`config.mk`:
```
export PLATFORM = ihp-sg13g2
export DESIGN_NAME = instruction_fetcher
export DESIGN_NICKNAME = d
export VERILOG_FILES = /design/src/rtl/instruction_fetcher_pkg.sv /design/src/rtl/instruction_fetcher_ins_buffer.sv /design/src/rtl/instruction_fetcher.sv
export SDC_FILE = /design/constraint.sdc
export NUM_CORES = 1
export LEC_CHECK = 0
export ABC_CLOCK_PERIOD_IN_PS = 1000
export BUFFER_PORTS_ARGS = -buffer_cell sg13g2_buf_1
export CELL_PAD_IN_SITES_DETAIL_PLACEMENT = 0
export CELL_PAD_IN_SITES_GLOBAL_PLACEMENT = 2
export CORE_AREA = 18 18 113 116
export DETAILED_ROUTE_END_ITERATION = 10
export DIE_AREA = 0 0 131 134
export PLACE_DENSITY_LB_ADDON = 0.1
export SKIP_LAST_GASP = 1
export SLEW_MARGIN = 20
export SYNTH_ARGS = -nofsm -noshare
export SYNTH_HDL_FRONTEND = slang
export SYNTH_SLANG_ARGS = --single-unit
```
`constraint.sdc`:
```
create_clock -name clk -period 1 [get_ports clk]
set_input_delay 0.05 -clock clk [delete_from_list [all_inputs] [get_ports clk]]
set_output_delay 0.05 -clock clk [all_outputs]
set_load 0.03 [all_outputs]
```
`src/rtl/instruction_fetcher_pkg.sv`:
```
`default_nettype none
// +--------------------------------------------------------------------------+
// | instruction_fetcher_pkg : shared FSM encodings and buffer sizing          |
// | Build option: INS_PREFETCH_EN selects a 2-entry buffer (default 1).       |
// | Rev 1.0                                                                   |
// +--------------------------------------------------------------------------+
package instruction_fetcher_pkg;

  localparam logic [1:0] IF_IDLE    = 2'd0;
  localparam logic [1:0] IF_REQ     = 2'd1;
  localparam logic [1:0] IF_DISCARD = 2'd2;

`ifdef INS_PREFETCH_EN
  localparam int IF_DEPTH = 2;
`else
  localparam int IF_DEPTH = 1;
`endif

  localparam int IF_CNT_W = $clog2(IF_DEPTH + 1);
  // Pointer kept at least one bit wide so the single-entry build still has a real index
  localparam int IF_PTR_W = (IF_DEPTH > 1) ? $clog2(IF_DEPTH) : 1;

endpackage
`default_nettype wire

```
`src/rtl/instruction_fetcher_ins_buffer.sv`:
```
`default_nettype none
// +--------------------------------------------------------------------------+
// | ins_buffer : circular {pc, ins} buffer with push/pop/clear                |
// | Rev 1.0                                                                   |
// +--------------------------------------------------------------------------+
module ins_buffer
  import instruction_fetcher_pkg::*;
#(
  parameter int DATA_WIDTH = 8,
  parameter int INS_WIDTH  = 8
) (
  input  logic                  clk,
  input  logic                  rst,
  input  logic                  i_push,
  input  logic [DATA_WIDTH-1:0] i_push_pc,
  input  logic [INS_WIDTH-1:0]  i_push_ins,
  input  logic                  i_pop,
  input  logic                  i_clear,
  output logic [IF_CNT_W-1:0]   o_count,
  output logic                  o_valid,
  output logic [DATA_WIDTH-1:0] o_head_pc,
  output logic [INS_WIDTH-1:0]  o_head_ins
);

  localparam int SLOTS = 2 ** IF_PTR_W;

  logic [DATA_WIDTH-1:0] r_pc_mem  [SLOTS];
  logic [INS_WIDTH-1:0]  r_ins_mem [SLOTS];
  logic [IF_PTR_W-1:0]   r_wr_ptr;
  logic [IF_PTR_W-1:0]   r_rd_ptr;
  logic [IF_CNT_W-1:0]   r_count;
  logic                  w_do_push;
  logic                  w_do_pop;

  function automatic logic [IF_PTR_W-1:0] ptr_inc(input logic [IF_PTR_W-1:0] p);
    return (p == IF_PTR_W'(IF_DEPTH - 1)) ? '0 : p + IF_PTR_W'(1);
  endfunction

  // Clear wins over push and pop: a flushed cycle neither stores nor retires
  assign w_do_push = i_push && !i_clear;
  assign w_do_pop  = i_pop && (r_count != '0) && !i_clear;

  always_ff @(posedge clk) begin
    if (rst || i_clear) begin
      r_wr_ptr <= '0;
      r_rd_ptr <= '0;
      r_count  <= '0;
    end else begin
      if (w_do_push) r_wr_ptr <= ptr_inc(r_wr_ptr);
      if (w_do_pop)  r_rd_ptr <= ptr_inc(r_rd_ptr);
      case ({w_do_push, w_do_pop})
        2'b10:   r_count <= r_count + IF_CNT_W'(1);
        2'b01:   r_count <= r_count - IF_CNT_W'(1);
        default: r_count <= r_count;
      endcase
    end
  end

  always_ff @(posedge clk) begin
    if (w_do_push) begin
      r_pc_mem[r_wr_ptr]  <= i_push_pc;
      r_ins_mem[r_wr_ptr] <= i_push_ins;
    end
  end

  assign o_count    = r_count;
  assign o_valid    = (r_count != '0);
  assign o_head_pc  = o_valid ? r_pc_mem[r_rd_ptr]  : '0;
  assign o_head_ins = o_valid ? r_ins_mem[r_rd_ptr] : '0;

endmodule
`default_nettype wire

```
`src/rtl/instruction_fetcher.sv`:
```
`default_nettype none
// +--------------------------------------------------------------------------+
// | instruction_fetcher : single-outstanding fetch stage feeding the decoder  |
// | Build option: INS_PREFETCH_EN (prefetch while an instruction waits).      |
// | Rev 1.0                                                                   |
// +--------------------------------------------------------------------------+
module instruction_fetcher
  import instruction_fetcher_pkg::*;
#(
  parameter int DATA_WIDTH = 8,
  parameter int INS_WIDTH  = 8
) (
  input  logic                  clk,
  input  logic                  rst,
  input  logic [DATA_WIDTH-1:0] i_pc,
  input  logic                  i_flush,
  output logic                  o_pc_inc,
  output logic                  o_imem_req,
  output logic [DATA_WIDTH-1:0] o_imem_addr,
  input  logic                  i_imem_ack,
  input  logic [INS_WIDTH-1:0]  i_imem_data,
  output logic                  o_ins_valid,
  output logic [INS_WIDTH-1:0]  o_ins,
  output logic [DATA_WIDTH-1:0] o_ins_pc,
  input  logic                  i_ins_ready
);

  logic [1:0]            r_state;
  logic [1:0]            w_next_state;
  logic                  r_req;
  logic [DATA_WIDTH-1:0] r_addr;
  logic [DATA_WIDTH-1:0] r_tgt;
  logic                  r_tgt_valid;
  logic                  w_launch;
  logic                  w_use_tgt;
  logic                  w_push;
  logic [DATA_WIDTH-1:0] w_launch_addr;
  logic [IF_CNT_W-1:0]   w_count;

  always_ff @(posedge clk) begin
    if (rst) r_state <= IF_IDLE;
    else     r_state <= w_next_state;
  end

  always_comb begin
    w_next_state = r_state;
    case (r_state)
      IF_IDLE:    if (w_launch) w_next_state = IF_REQ;
      IF_REQ: begin
        if (i_imem_ack)   w_next_state = IF_IDLE;
        else if (i_flush) w_next_state = IF_DISCARD;
      end
      IF_DISCARD: if (i_imem_ack) w_next_state = IF_IDLE;
      default:    w_next_state = IF_IDLE;
    endcase
  end

  // A jump in the launch cycle overrides a stale saved target: i_pc already is the newest target
  always_comb begin
    w_launch      = !rst && (r_state == IF_IDLE) && (w_count < IF_CNT_W'(IF_DEPTH));
    w_use_tgt     = r_tgt_valid && !i_flush;
    w_launch_addr = w_use_tgt ? r_tgt : i_pc;
    o_pc_inc      = w_launch && !w_use_tgt;
    w_push        = (r_state == IF_REQ) && i_imem_ack && !i_flush;
  end

  always_ff @(posedge clk) begin
    if (rst) begin
      r_req       <= 1'b0;
      r_addr      <= '0;
      r_tgt       <= '0;
      r_tgt_valid <= 1'b0;
    end else begin
      r_req <= (w_next_state != IF_IDLE);
      if (w_launch) begin
        r_addr      <= w_launch_addr;
        r_tgt_valid <= 1'b0;
      end else if (i_flush) begin
        r_tgt       <= i_pc;
        r_tgt_valid <= 1'b1;
      end
    end
  end

  assign o_imem_req  = r_req;
  assign o_imem_addr = r_addr;

  ins_buffer #(
    .DATA_WIDTH (DATA_WIDTH),
    .INS_WIDTH  (INS_WIDTH)
  ) u_ins_buffer (
    .clk        (clk),
    .rst        (rst),
    .i_push     (w_push),
    .i_push_pc  (r_addr),
    .i_push_ins (i_imem_data),
    .i_pop      (i_ins_ready),
    .i_clear    (i_flush),
    .o_count    (w_count),
    .o_valid    (o_ins_valid),
    .o_head_pc  (o_ins_pc),
    .o_head_ins (o_ins)
  );

endmodule
`default_nettype wire

```
==> run metrics, run 1 <==
routed wl Metal3=2586 µm; crit-path max FO=8; Starting Density=0.3645; # DRC=0; die width=131 µm; RSZ-0062 raised after global routing=false; starting DRC count in detailed routing=49; post-synthesis mux area share=0.2228; max-fanout violation count=0; crit path buf inv count=3; worst slew pin tran=0.2412 ns; Hold Worst Slack=0.02125 ns; first-pass iteration count of the detailed router=4; Leakage=320.3 nW; Root Driver=buf_4; Port Buffers=47; CP required=0.95 ns; Hold Crit Class=in2reg; routed wl Metal4=9 µm; Unique masters post-synth=21; CP dominant cell by count=buf_1; I/O pins=48; Final Hold Vio Count=0; post-synthesis compound-gate area fraction=0.01504; CTS sink cnt=37; Ys Warns=3; max-cap check violation count=0; #FFs+latches synth=37; synthesis-to-layout area growth=27.02%; final core occ=0.4629; outcome=finished, final reports clean; CTS clock-pin slew for the worst setup and hold paths=0.04 ns; Clock Skews=0.001636 ns; fin. max-slew vios=0; GRT Total Usage=0.04556; Worst Setup End Kind=primary output; top cell type's share of synthesized area=0.5565; critical path depth in cells=4; later-pin clock latency in the skew report=0.22 ns; VDD IR-drop max=5.558 mV; first-pass GRT wire length=8618 µm; Setup TNS=0 ns; Syn Inst Count=153; Metal2 WL=2946 µm; GRT Residual Overflow=0; wire per inst=21.40 µm; Critical Path Start Type=register; # diodes=0; Vias/cell=4.815; die area=17550 µm²; Setup Viol. Count Final=0; Core Region=8936 µm²; Routed Antenna Nets=0; FMAX=1.068 GHz; routed wire length=5543 µm; vias in the first global route=1376; row cnt=25; Slew Limit Headroom=0.9038; DP Wirelength=4446 µm; post-synthesis xor/xnor area fraction=0; Reg2Reg Depth=4; final RePlAce weighted congestion=0.4920; share of cells above drive strength 1=0.1313; top post-synthesis cells by count=mux2_1 (40), dfrbpq_1 (37), nor2b_1 (26); main flop type after synthesis=dfrbpq_1; Die Ht=134 µm; synthesized area=3257 µm²; clock tree buffer depth=2; largest net degree at the start of global routing=9; dpl cells=241; Worst EP arrival=0.89 ns; H-tree depth=3; Worst path max stage delay=0.20 ns; dominant cell type by area after synthesis=dfrbpq_1; Num CTS Buffers=9; main combinational cell family by area after synthesis=multiplexers; power per cell area=839.3 nW/µm²; DR vias=1247; Tmin final=0.9367 ns; Nets=279; Fillers=539; Avg Inst Size Synth=21.29 µm²; Worst Setup Path Type=reg2out; cell-by-cell trace of the critical path=buf_4 > buf_1 > and2_1 > buf_1; CTS tree=built; main area contributors after synthesis=dfrbpq_1 (56%), mux2_1 (22%), nor2b_1 (7.2%), and2_1 (4.7%), nand2b_1 (1.1%); initial antenna violation count=0; period utilisation layout=0.9367; non-filler cells in the finished layout=259; Slowest-stage cell, CP=dfrbpq_2; count leader, synth=mux2_1; delay-heaviest family, CP=buffers and inverters; # Taps=0; Worst Hold Depth=2; Seq/Total Area, Yosys=0.5565; post-synthesis simple-gate area fraction=0.1694
-- sequential cells by signal (all words and copies together), names as in the netlist --
| signal | count |
|---|---|
| u_ins_buffer.r_ins_mem | 8 |
| o_imem_addr | 8 |
| r_tgt | 8 |
| o_imem_req | 1 |
| r_state | 2 |
| u_ins_buffer.o_count | 1 |
| u_ins_buffer.r_pc_mem | 8 |
| r_tgt_valid | 1 |
-- layer usage --
layer / vias to the layer above / global-route usage / part of all wire
Metal1: 711 / - / -
Metal5: - / 0 / 0
Metal3: 4 / 0.07752 / 0.47
Metal2: 532 / 0.1088 / 0.53
Metal4: 0 / 0 / 0.0016
-- cell type report --
cell class	instances	area, µm²	share of cell area
Clock buffer	9	130.6	0.03158
Clock inverter	3	16.33	0.003947
Inverter	2	10.89	0.002632
Multi-Input combinational cell	104	1328	0.3211
Sequential cell	37	1818	0.4395
Tie cell	37	268.5	0.06491
Timing Repair Buffer	67	564.3	0.1364
-- kinds of logic (layout without fill, tap and decap cells) --
| family | after synthesis | in the layout |
|---|---|---|
| AND/OR/NAND/NOR | 59 | 59 |
| multiplexers | 40 | 40 |
| flip-flops | 37 | 37 |
| buffers and inverters | 11 | 81 |
| AO/OA/AOI/OAI | 5 | 5 |
| other | 1 | 37 |
-- worst paths after layout --
kind / from / end / slack [ns]
setup / recovery: u_ins_buffer.o_count / o_ins[0] / 0.06
hold / removal: i_imem_data[5] / u_ins_buffer.r_ins_mem[0][5] / 0.02
setup reg to reg: r_state[1] / u_ins_buffer.r_ins_mem[0][1] / 0.11
hold reg to reg: r_tgt_valid / r_tgt_valid / 0.31
-- stage by stage --
step	total power, mW	instance area [µm²]	setup WS (ns)
floorplan	2.694	3518	0.01794
global placement	2.801	3883	0.09077
detailed placement	2.818	3883	0.05881
CTS	3.509	4077	-0.01831
global route	3.629	4137	0.002855
finish	3.472	4137	0.06331
-- power by group --
group / internal (mW) / total, mW / switching (mW)
combinational: 0.238 / 0.414 / 0.175
sequential: 2.31 / 2.39 / 0.0799
clock: 0.338 / 0.671 / 0.332
-- cell usage in the layout, fill, tap and decap left out, types with 2 or more instances in the layout --
master         count
nor2b_1           26
inv_1              5
dfrbpq_2           3
buf_4             11
dlygate4sd3_1      2
a21oi_1            2
and2_1            16
or2_1              4
buf_2             16
dfrbpq_1          34
buf_1             46
mux2_1            40
nand2b_1           4
tiehi             37
o21ai_1            2
nor2_1             3
-- repair_timing --
action / 4_1_cts / 5_1_grt
endpoints found under the hold margin: 0 / 2
resized for setup: 8 / 16
endpoints found under the setup margin: 14 / 21
pin swaps: 1 / 1
setup buffers: 3 / 2
hold buffers: 0 / 2
No activity file was read; power rests on OpenSTA's default activity.
==> run 2, diff against run 1 <==
--- a/config.mk
+++ b/config.mk
@@ -5,13 +5,14 @@
 export SDC_FILE = /design/constraint.sdc
 export NUM_CORES = 1
 export LEC_CHECK = 0
+export ABC_AREA = 1
 export ABC_CLOCK_PERIOD_IN_PS = 1000
-export BUFFER_PORTS_ARGS = -buffer_cell sg13g2_buf_1
+export BUFFER_PORTS_ARGS = -buffer_cell sg13g2_buf_2
 export CELL_PAD_IN_SITES_DETAIL_PLACEMENT = 0
 export CELL_PAD_IN_SITES_GLOBAL_PLACEMENT = 2
-export CORE_AREA = 18 18 113 116
+export CORE_AREA = 18 18 122 125
 export DETAILED_ROUTE_END_ITERATION = 10
-export DIE_AREA = 0 0 131 134
+export DIE_AREA = 0 0 140 143
 export PLACE_DENSITY_LB_ADDON = 0.1
 export SKIP_LAST_GASP = 1
 export SLEW_MARGIN = 20
==> run 2 against run 1 <==
  * Clock power rose by 2%
  * Highest routed layer unchanged
  * Area after synthesis grew 7.1%
  * Die area increased by 14%
  * Synthesized cell count rose by 64%
  * Total power is 5.1% higher
  * Non-clock buffer count increased by 9
  * Wire length is 16% higher
  * Critical path type unchanged
  * Cell area up 8.7%
  * Via count increased by 31%
==> run metrics, run 2 <==
Critical Path Start Type=register (unchanged); first-pass iteration count of the detailed router=4 (unchanged); Power, Total=3.648 mW (was 3.472 mW); DP Worst Slack=0.07098 ns (was 0.05881 ns); Worst EP arrival=0.89 ns (about the same); Worst Setup Path Type=reg2out (unchanged); crit path launch=r_state[0] (was u_ins_buffer.o_count); count leader, synth=nand2_1 (was mux2_1); wire per inst=17.66 µm (was 21.40 µm); synthesized area=3487 µm² (was 3257 µm²); # DRC=0 (unchanged); max-cap check violation count=0 (unchanged); Starting Density=0.3178 (was 0.3645); RSZ-0062 raised after global routing=true (was false); dominant cell type by area after synthesis=dfrbpq_1 (unchanged); vias in the first global route=1683 (was 1376); Seq/Total Area, Yosys=0.5198 (was 0.5565); Num CTS Buffers=9 (unchanged); Leakage=415.7 nW (was 320.3 nW); Port Buffers=47 (unchanged); Worst Setup End Kind=primary output (unchanged); Hold Crit Class=in2reg (unchanged); outcome=finished, final reports clean (unchanged); Slowest-stage cell, CP=dfrbpq_1 (was dfrbpq_2); routed wl Metal4=34 µm (was 9 µm); period utilisation layout=0.9350 (was 0.9367); GRT Total Usage=0.04588 (was 0.04556); Setup Viol. Count Final=0 (unchanged); I/O pins=48 (unchanged); worst slew pin tran=0.1758 ns (was 0.2412 ns); Ys Warns=3 (unchanged); CTS sink cnt=37 (unchanged); VDD IR-drop max=14.40 mV (was 5.558 mV); CTS tree=built (unchanged); Avg Inst Size Synth=13.89 µm² (was 21.29 µm²); Reg2Reg Depth=7 (was 4); Worst path max stage delay=0.21 ns (was 0.20 ns); Vias/cell=4.492 (was 4.815); Syn Inst Count=251 (was 153); Routed Antenna Nets=0 (unchanged); commonest non-fill, non-tap cell in the layout=nand2_1 (was buf_1); final RePlAce weighted congestion=0.4640 (was 0.4920); #FFs+latches synth=37 (unchanged); # diodes=0 (unchanged); CP dominant cell by count=buf_2 (was buf_1); cell-by-cell trace of the critical path=nor2_2 > nand2_2 > buf_2 > nor2_1 > buf_2 (was buf_4 > buf_1 > and2_1 > buf_1); post-synthesis compound-gate area fraction=0.07024 (was 0.01504); highest-count cells in the layout ignoring fill and taps=nand2_1 (78), inv_1 (60), buf_2 (53) (was buf_1 (46), mux2_1 (40), tiehi (37)); PnR worst setup slack=0.06495 ns (was 0.06331 ns); die area=20020 µm² (was 17550 µm²); DR vias=1635 (was 1247); Hold Worst Slack=0.04132 ns (was 0.02125 ns); routed wire length=6427 µm (was 5543 µm); post-synthesis mux area share=0 (was 0.2228); share of cells above drive strength 1=0.2005 (was 0.1313); top post-synthesis cells by count=nand2_1 (78), inv_1 (57), dfrbpq_1 (37) (was mux2_1 (40), dfrbpq_1 (37), nor2b_1 (26)); row cnt=28 (was 25); Tmin final=0.9350 ns (was 0.9367 ns); Reg2Reg Launch Point=r_state[0] (was r_state[1]); fin. max-slew vios=0 (unchanged); Fillers=751 (was 539); post-synthesis simple-gate area fraction=0.2643 (was 0.1694); Core Region=10970 µm² (was 8936 µm²); crit-path max FO=7 (was 8); power per cell area=811.4 nW/µm² (was 839.3 nW/µm²); synthesis-to-layout area growth=28.93% (was 27.02%); Nets=384 (was 279); starting DRC count in detailed routing=69 (was 49); DP Wirelength=4905 µm (was 4446 µm); main area contributors after synthesis=dfrbpq_1 (52%), nand2_1 (16%), inv_1 (8.9%), nand3_1 (4.9%), o21ai_1 (4.4%) (was dfrbpq_1 (56%), mux2_1 (22%), nor2b_1 (7.2%), and2_1 (4.7%), nand2b_1 (1.1%)); routed wl Metal3=3021 µm (was 2586 µm); largest net degree at the start of global routing=9 (unchanged); FMAX=1.069 GHz (was 1.068 GHz); top cell type's share of synthesized area=0.5198 (was 0.5565); first-pass GRT wire length=9784 µm (was 8618 µm); Metal2 WL=3371 µm (was 2946 µm); CP required=0.95 ns (about the same); later-pin clock latency in the skew report=0.22 ns (about the same); # Taps=0 (unchanged); main combinational cell family by area after synthesis=simple AND/OR/NAND/NOR gates (was multiplexers); CTS clock-pin slew for the worst setup and hold paths=0.04 ns (about the same); Setup TNS=0 ns (unchanged); clock tree buffer depth=2 (unchanged); Die Ht=143 µm (was 134 µm); main flop type after synthesis=dfrbpq_1 (unchanged); max-fanout violation count=0 (unchanged); Clock Skews=0.003229 ns (was 0.001636 ns); initial antenna violation count=0 (unchanged); Slew Limit Headroom=0.9299 (was 0.9038); H-tree depth=3 (unchanged); hold path start=rst (was i_imem_data[5]); post-synthesis xor/xnor area fraction=0 (unchanged); Final Hold Vio Count=0 (unchanged); die width=140 µm (was 131 µm); Root Driver=buf_4 (unchanged); Worst Hold Depth=4 (was 2); GRT Residual Overflow=0 (unchanged); Unique masters post-synth=17 (was 21)
run 2: cell types whose count changed after synthesis, moves of 2 or more:
| cell | change |
|---|---|
| nand2b_1 | -3 |
| nand2_1 | +78 |
| inv_1 | +55 |
| mux2_1 | -40 |
| buf_2 | -2 |
| and2_1 | -17 |
| a21oi_1 | +8 |
| nand2_2 | +2 |
| buf_8 | +4 |
| nand3_1 | +19 |
| o21ai_1 | +15 |
| nor2b_1 | -16 |
| or2_1 | -4 |
run 2: metal layers:
layer | global-route usage | vias up | share of wire
Metal1 | - | 959 | -
Metal2 | 0.1120 | 664 | 0.52
Metal3 | 0.07616 | 12 | 0.47
Metal4 | 0 | 0 | 0.0053
Metal5 | 0 | - | 0
run 2: layout make-up:
cell class	count	area, µm²	share of cell area
clock buffers	9	130.6	0.02906
clock inverters	3	16.33	0.003632
inverters	58	317.5	0.07062
multi-input cells	144	1174	0.2611
flip-flops and latches	37	1813	0.4031
tie cells	37	268.5	0.05973
repair buffers	76	776.6	0.1727
run 2: path summary, 6_finish.rpt:
check                           slack [ns]                     endpoint
worst max register to register        0.08               o_imem_addr[1]
worst max-delay path                  0.06                     o_pc_inc
worst min register to register        0.30  u_ins_buffer.r_pc_mem[0][4]
worst min-delay path                  0.04                  r_tgt_valid
run 2: cell families (layout without fill, tap and decap cells):
family / count (synthesis) / in the layout
flops: 37 / 37
compound gates: 27 / 27
other cells: 1 / 37
simple gates: 117 / 117
buf+inv: 69 / 146
run 2: timing repair:
action | in CTS | in global routing
gates cloned | 0 | 0
resized for setup | 3 | 10
pin swaps | 1 | 0
hold buffers | 8 | 0
endpoints found under the setup margin | 13 | 32
endpoints found under the hold margin | 8 | 0
setup buffers | 1 | 0
run 2: critical path: cells and delay by family, from the launching register on:
kind,cells,cell delay [ns]
flops,1,0.21
buf+inv,2,0.24
simple gates,3,0.23
run 2: power by group:
part | switching (mW) | total (mW) | internal (mW)
Clock | 0.347 | 0.686 | 0.339
Sequential | 0.0855 | 2.46 | 2.37
Combinational | 0.280 | 0.501 | 0.221
Total | 0.713 | 3.65 | 2.93
run 2: stage by stage:
| stage | util | cell area (µm²) | instances |
|---|---|---|---|
| after floorplan | - | 3749 | 287 |
| after global placement | 0.3790 | 4159 | 343 |
| after global routing | 0.4097 | 4496 | 364 |
| after CTS | 0.4054 | 4449 | 364 |
| after detailed placement | 0.3790 | 4159 | 343 |
| final | 0.4097 | 4496 | 364 |
==> run 3, diff against run 2 <==
--- a/config.mk
+++ b/config.mk
@@ -6,13 +6,13 @@
 export NUM_CORES = 1
 export LEC_CHECK = 0
 export ABC_AREA = 1
-export ABC_CLOCK_PERIOD_IN_PS = 1000
+export ABC_CLOCK_PERIOD_IN_PS = 1200
 export BUFFER_PORTS_ARGS = -buffer_cell sg13g2_buf_2
 export CELL_PAD_IN_SITES_DETAIL_PLACEMENT = 0
 export CELL_PAD_IN_SITES_GLOBAL_PLACEMENT = 2
-export CORE_AREA = 18 18 122 125
+export CORE_AREA = 18 18 118 121
 export DETAILED_ROUTE_END_ITERATION = 10
-export DIE_AREA = 0 0 140 143
+export DIE_AREA = 0 0 136 139
 export PLACE_DENSITY_LB_ADDON = 0.1
 export SKIP_LAST_GASP = 1
 export SLEW_MARGIN = 20
==> constraint.sdc (replaced) <==
create_clock -name clk -period 1.2 [get_ports clk]
set_input_delay 0.06 -clock clk [delete_from_list [all_inputs] [get_ports clk]]
set_output_delay 0.06 -clock clk [all_outputs]
set_load 0.03 [all_outputs]
==> run 3 against run 2 <==
  * Global-route usage increased by 0.17 points
  * Die area is 5.6% lower
  * Critical endpoint unchanged
  * First-iteration DRC count up 17%
  * Register-to-register slack improved by 0.12 ns
  * Non-clock buffer count shrank 6
  * Combinational power down 19%
  * Hold slack got worse by 0.031 ns
  * Wire length shrank 3.4%
  * Clock power decreased by 17%
  * Critical path depth stayed put
==> run metrics, run 3 (synthesis gave the netlist of run 2 again) <==
die width=136 µm (was 140 µm); Hold Crit Class=in2reg (unchanged); CTS tree=built (unchanged); Routed Antenna Nets=0 (unchanged); FMAX=0.9118 GHz; VDD IR-drop max=4.584 mV (was 14.40 mV); period utilisation layout=0.9139; Setup Viol. Count Final=0 (unchanged); Resized cells post-CTS=0 (was 3); Setup TNS=0 ns (unchanged); first-pass GRT wire length=9864 µm (was 9784 µm); wire per inst=17.34 µm (was 17.66 µm); CTS clock-pin slew for the worst setup and hold paths=0.04 ns (about the same); Critical Path Start Type=register (unchanged); reg-to-reg slack, setup=0.20 ns (was 0.08 ns); # diodes=0 (unchanged); Worst path max stage delay=0.20 ns (was 0.21 ns); starting DRC count in detailed routing=81 (was 69); crit-path max FO=7 (unchanged); cell area after layout=4375 µm² (was 4496 µm²); routed wire length=6207 µm (was 6427 µm); CP dominant cell by count=nor2_1 (was buf_2); later-pin clock latency in the skew report=0.22 ns (about the same); outcome=finished, final reports clean (unchanged); Worst Setup Path Type=reg2out (unchanged); clock tree buffer depth=2 (unchanged); Core Region=10140 µm² (was 10970 µm²); GRT Total Usage=0.04759 (was 0.04588); RSZ-0062 raised after global routing=false (was true); fin. max-slew vios=0 (unchanged); Fillers=683 (was 751); final RePlAce weighted congestion=0.4750 (was 0.4640); first-pass iteration count of the detailed router=4 (unchanged); Power, Total=3.021 mW (was 3.648 mW); I/O pins=48 (unchanged); CTS sink cnt=37 (unchanged); highest-count cells in the layout ignoring fill and taps=nand2_1 (78), inv_1 (60), buf_2 (50) (was nand2_1 (78), inv_1 (60), buf_2 (53)); DR vias=1618 (was 1635); Vias/cell=4.520 (was 4.492); final core occ=0.4314 (was 0.4097); DP Wirelength=4728 µm (was 4905 µm); Die Ht=139 µm (was 143 µm); GRT Residual Overflow=0 (unchanged); Worst Setup End Kind=primary output (unchanged); worst slew pin tran=0.3004 ns (was 0.1758 ns); Leakage=367.4 nW (was 415.7 nW); Clock Skews=0.005206 ns (was 0.003229 ns); synthesis-to-layout area growth=25.44% (was 28.93%); Nets=378 (was 384); # DRC=0 (unchanged); delay-heaviest family, CP=simple AND/OR/NAND/NOR gates (was buffers and inverters); max-fanout violation count=0 (unchanged); Slowest-stage cell, CP=dfrbpq_1 (unchanged); vias in the first global route=1764 (was 1683); Starting Density=0.3439 (was 0.3178); largest net degree at the start of global routing=9 (unchanged); H-tree depth=3 (unchanged); cell-by-cell trace of the critical path=nor2_1 > nand2_2 > buf_1 > nor2_1 > buf_2 (was nor2_2 > nand2_2 > buf_2 > nor2_1 > buf_2); Root Driver=buf_4 (unchanged); row cnt=27 (was 28); power per cell area=690.6 nW/µm² (was 811.4 nW/µm²); Worst EP arrival=1.04 ns (was 0.89 ns); die area=18900 µm² (was 20020 µm²); commonest non-fill, non-tap cell in the layout=nand2_1 (unchanged); Hold Worst Slack=0.01052 ns (was 0.04132 ns); initial antenna violation count=0 (unchanged); Num CTS Buffers=9 (unchanged); Final Hold Vio Count=0 (unchanged); crit path buf inv count=2 (unchanged); CP required=1.14 ns (was 0.95 ns); # Taps=0 (unchanged); max-cap check violation count=0 (unchanged); DP Area=4113 µm² (was 4159 µm²); Port Buffers=47 (unchanged); share of cells above drive strength 1=0.1788 (was 0.2005); Tmin final=1.097 ns; Setup Buffers After CTS=0 (was 1); Slew Limit Headroom=0.8802 (was 0.9299)
[run 3: changes by cell type in the layout (fill, tap and decap cells not counted), sizes merged]
cell	change
buf	-5
dlygate4sd3	-1
[run 3: power by group]
group | switching (mW) | total (mW) | internal (mW)
Sequential | 0.0707 | 2.05 | 1.98
Combinational | 0.232 | 0.404 | 0.172
Clock | 0.285 | 0.568 | 0.282
Total | 0.588 | 3.02 | 2.43
[run 3: worst min-delay path, stage by stage]
cell and delay [ns]:
buf_2 0.06, nand2_1 0.03, o21ai_1 0.04
[run 3: final timing paths]
kind	from	to	cells past startpoint
setup / recovery	r_state[0]	o_pc_inc	5
hold / removal	i_imem_data[7]	u_ins_buffer.r_ins_mem[0][7]	3
setup reg to reg	r_state[1]	u_ins_buffer.r_ins_mem[0][0]	6
hold reg to reg	u_ins_buffer.r_ins_mem[0][5]	u_ins_buffer.r_ins_mem[0][5]	2
[run 3: routing by layer]
layer,vias to the layer above,global-route usage,routed length (µm)
Metal1,948,-,-
Metal2,668,0.1117,3259
Metal3,2,0.08118,2944
Metal4,0,0,2
Metal5,-,0,0
[run 3: layout make-up]
| cell class | count | area, µm² | area share |
|---|---|---|---|
| clock buffers | 9 | 130.6 | 0.02986 |
| clock inverters | 3 | 16.33 | 0.003733 |
| inverters | 58 | 317.5 | 0.07258 |
| multi-input cells | 144 | 1167 | 0.2667 |
| flip-flops and latches | 37 | 1813 | 0.4144 |
| tie cells | 37 | 268.5 | 0.06139 |
| repair buffers | 70 | 662.3 | 0.1514 |
[run 3: per-stage QoR]
stage	cells	setup slack [ns]
final	358	0.1033
after global routing	358	0.001067
after CTS	357	0.08900
after detailed placement	339	0.2077
after global placement	339	0.2276
after floorplan	287	0.2703
[run 3: timing repair]
item	in CTS	in global routing
endpoints found under the setup margin	0	1
hold buffers	6	1
endpoints found under the hold margin	6	1
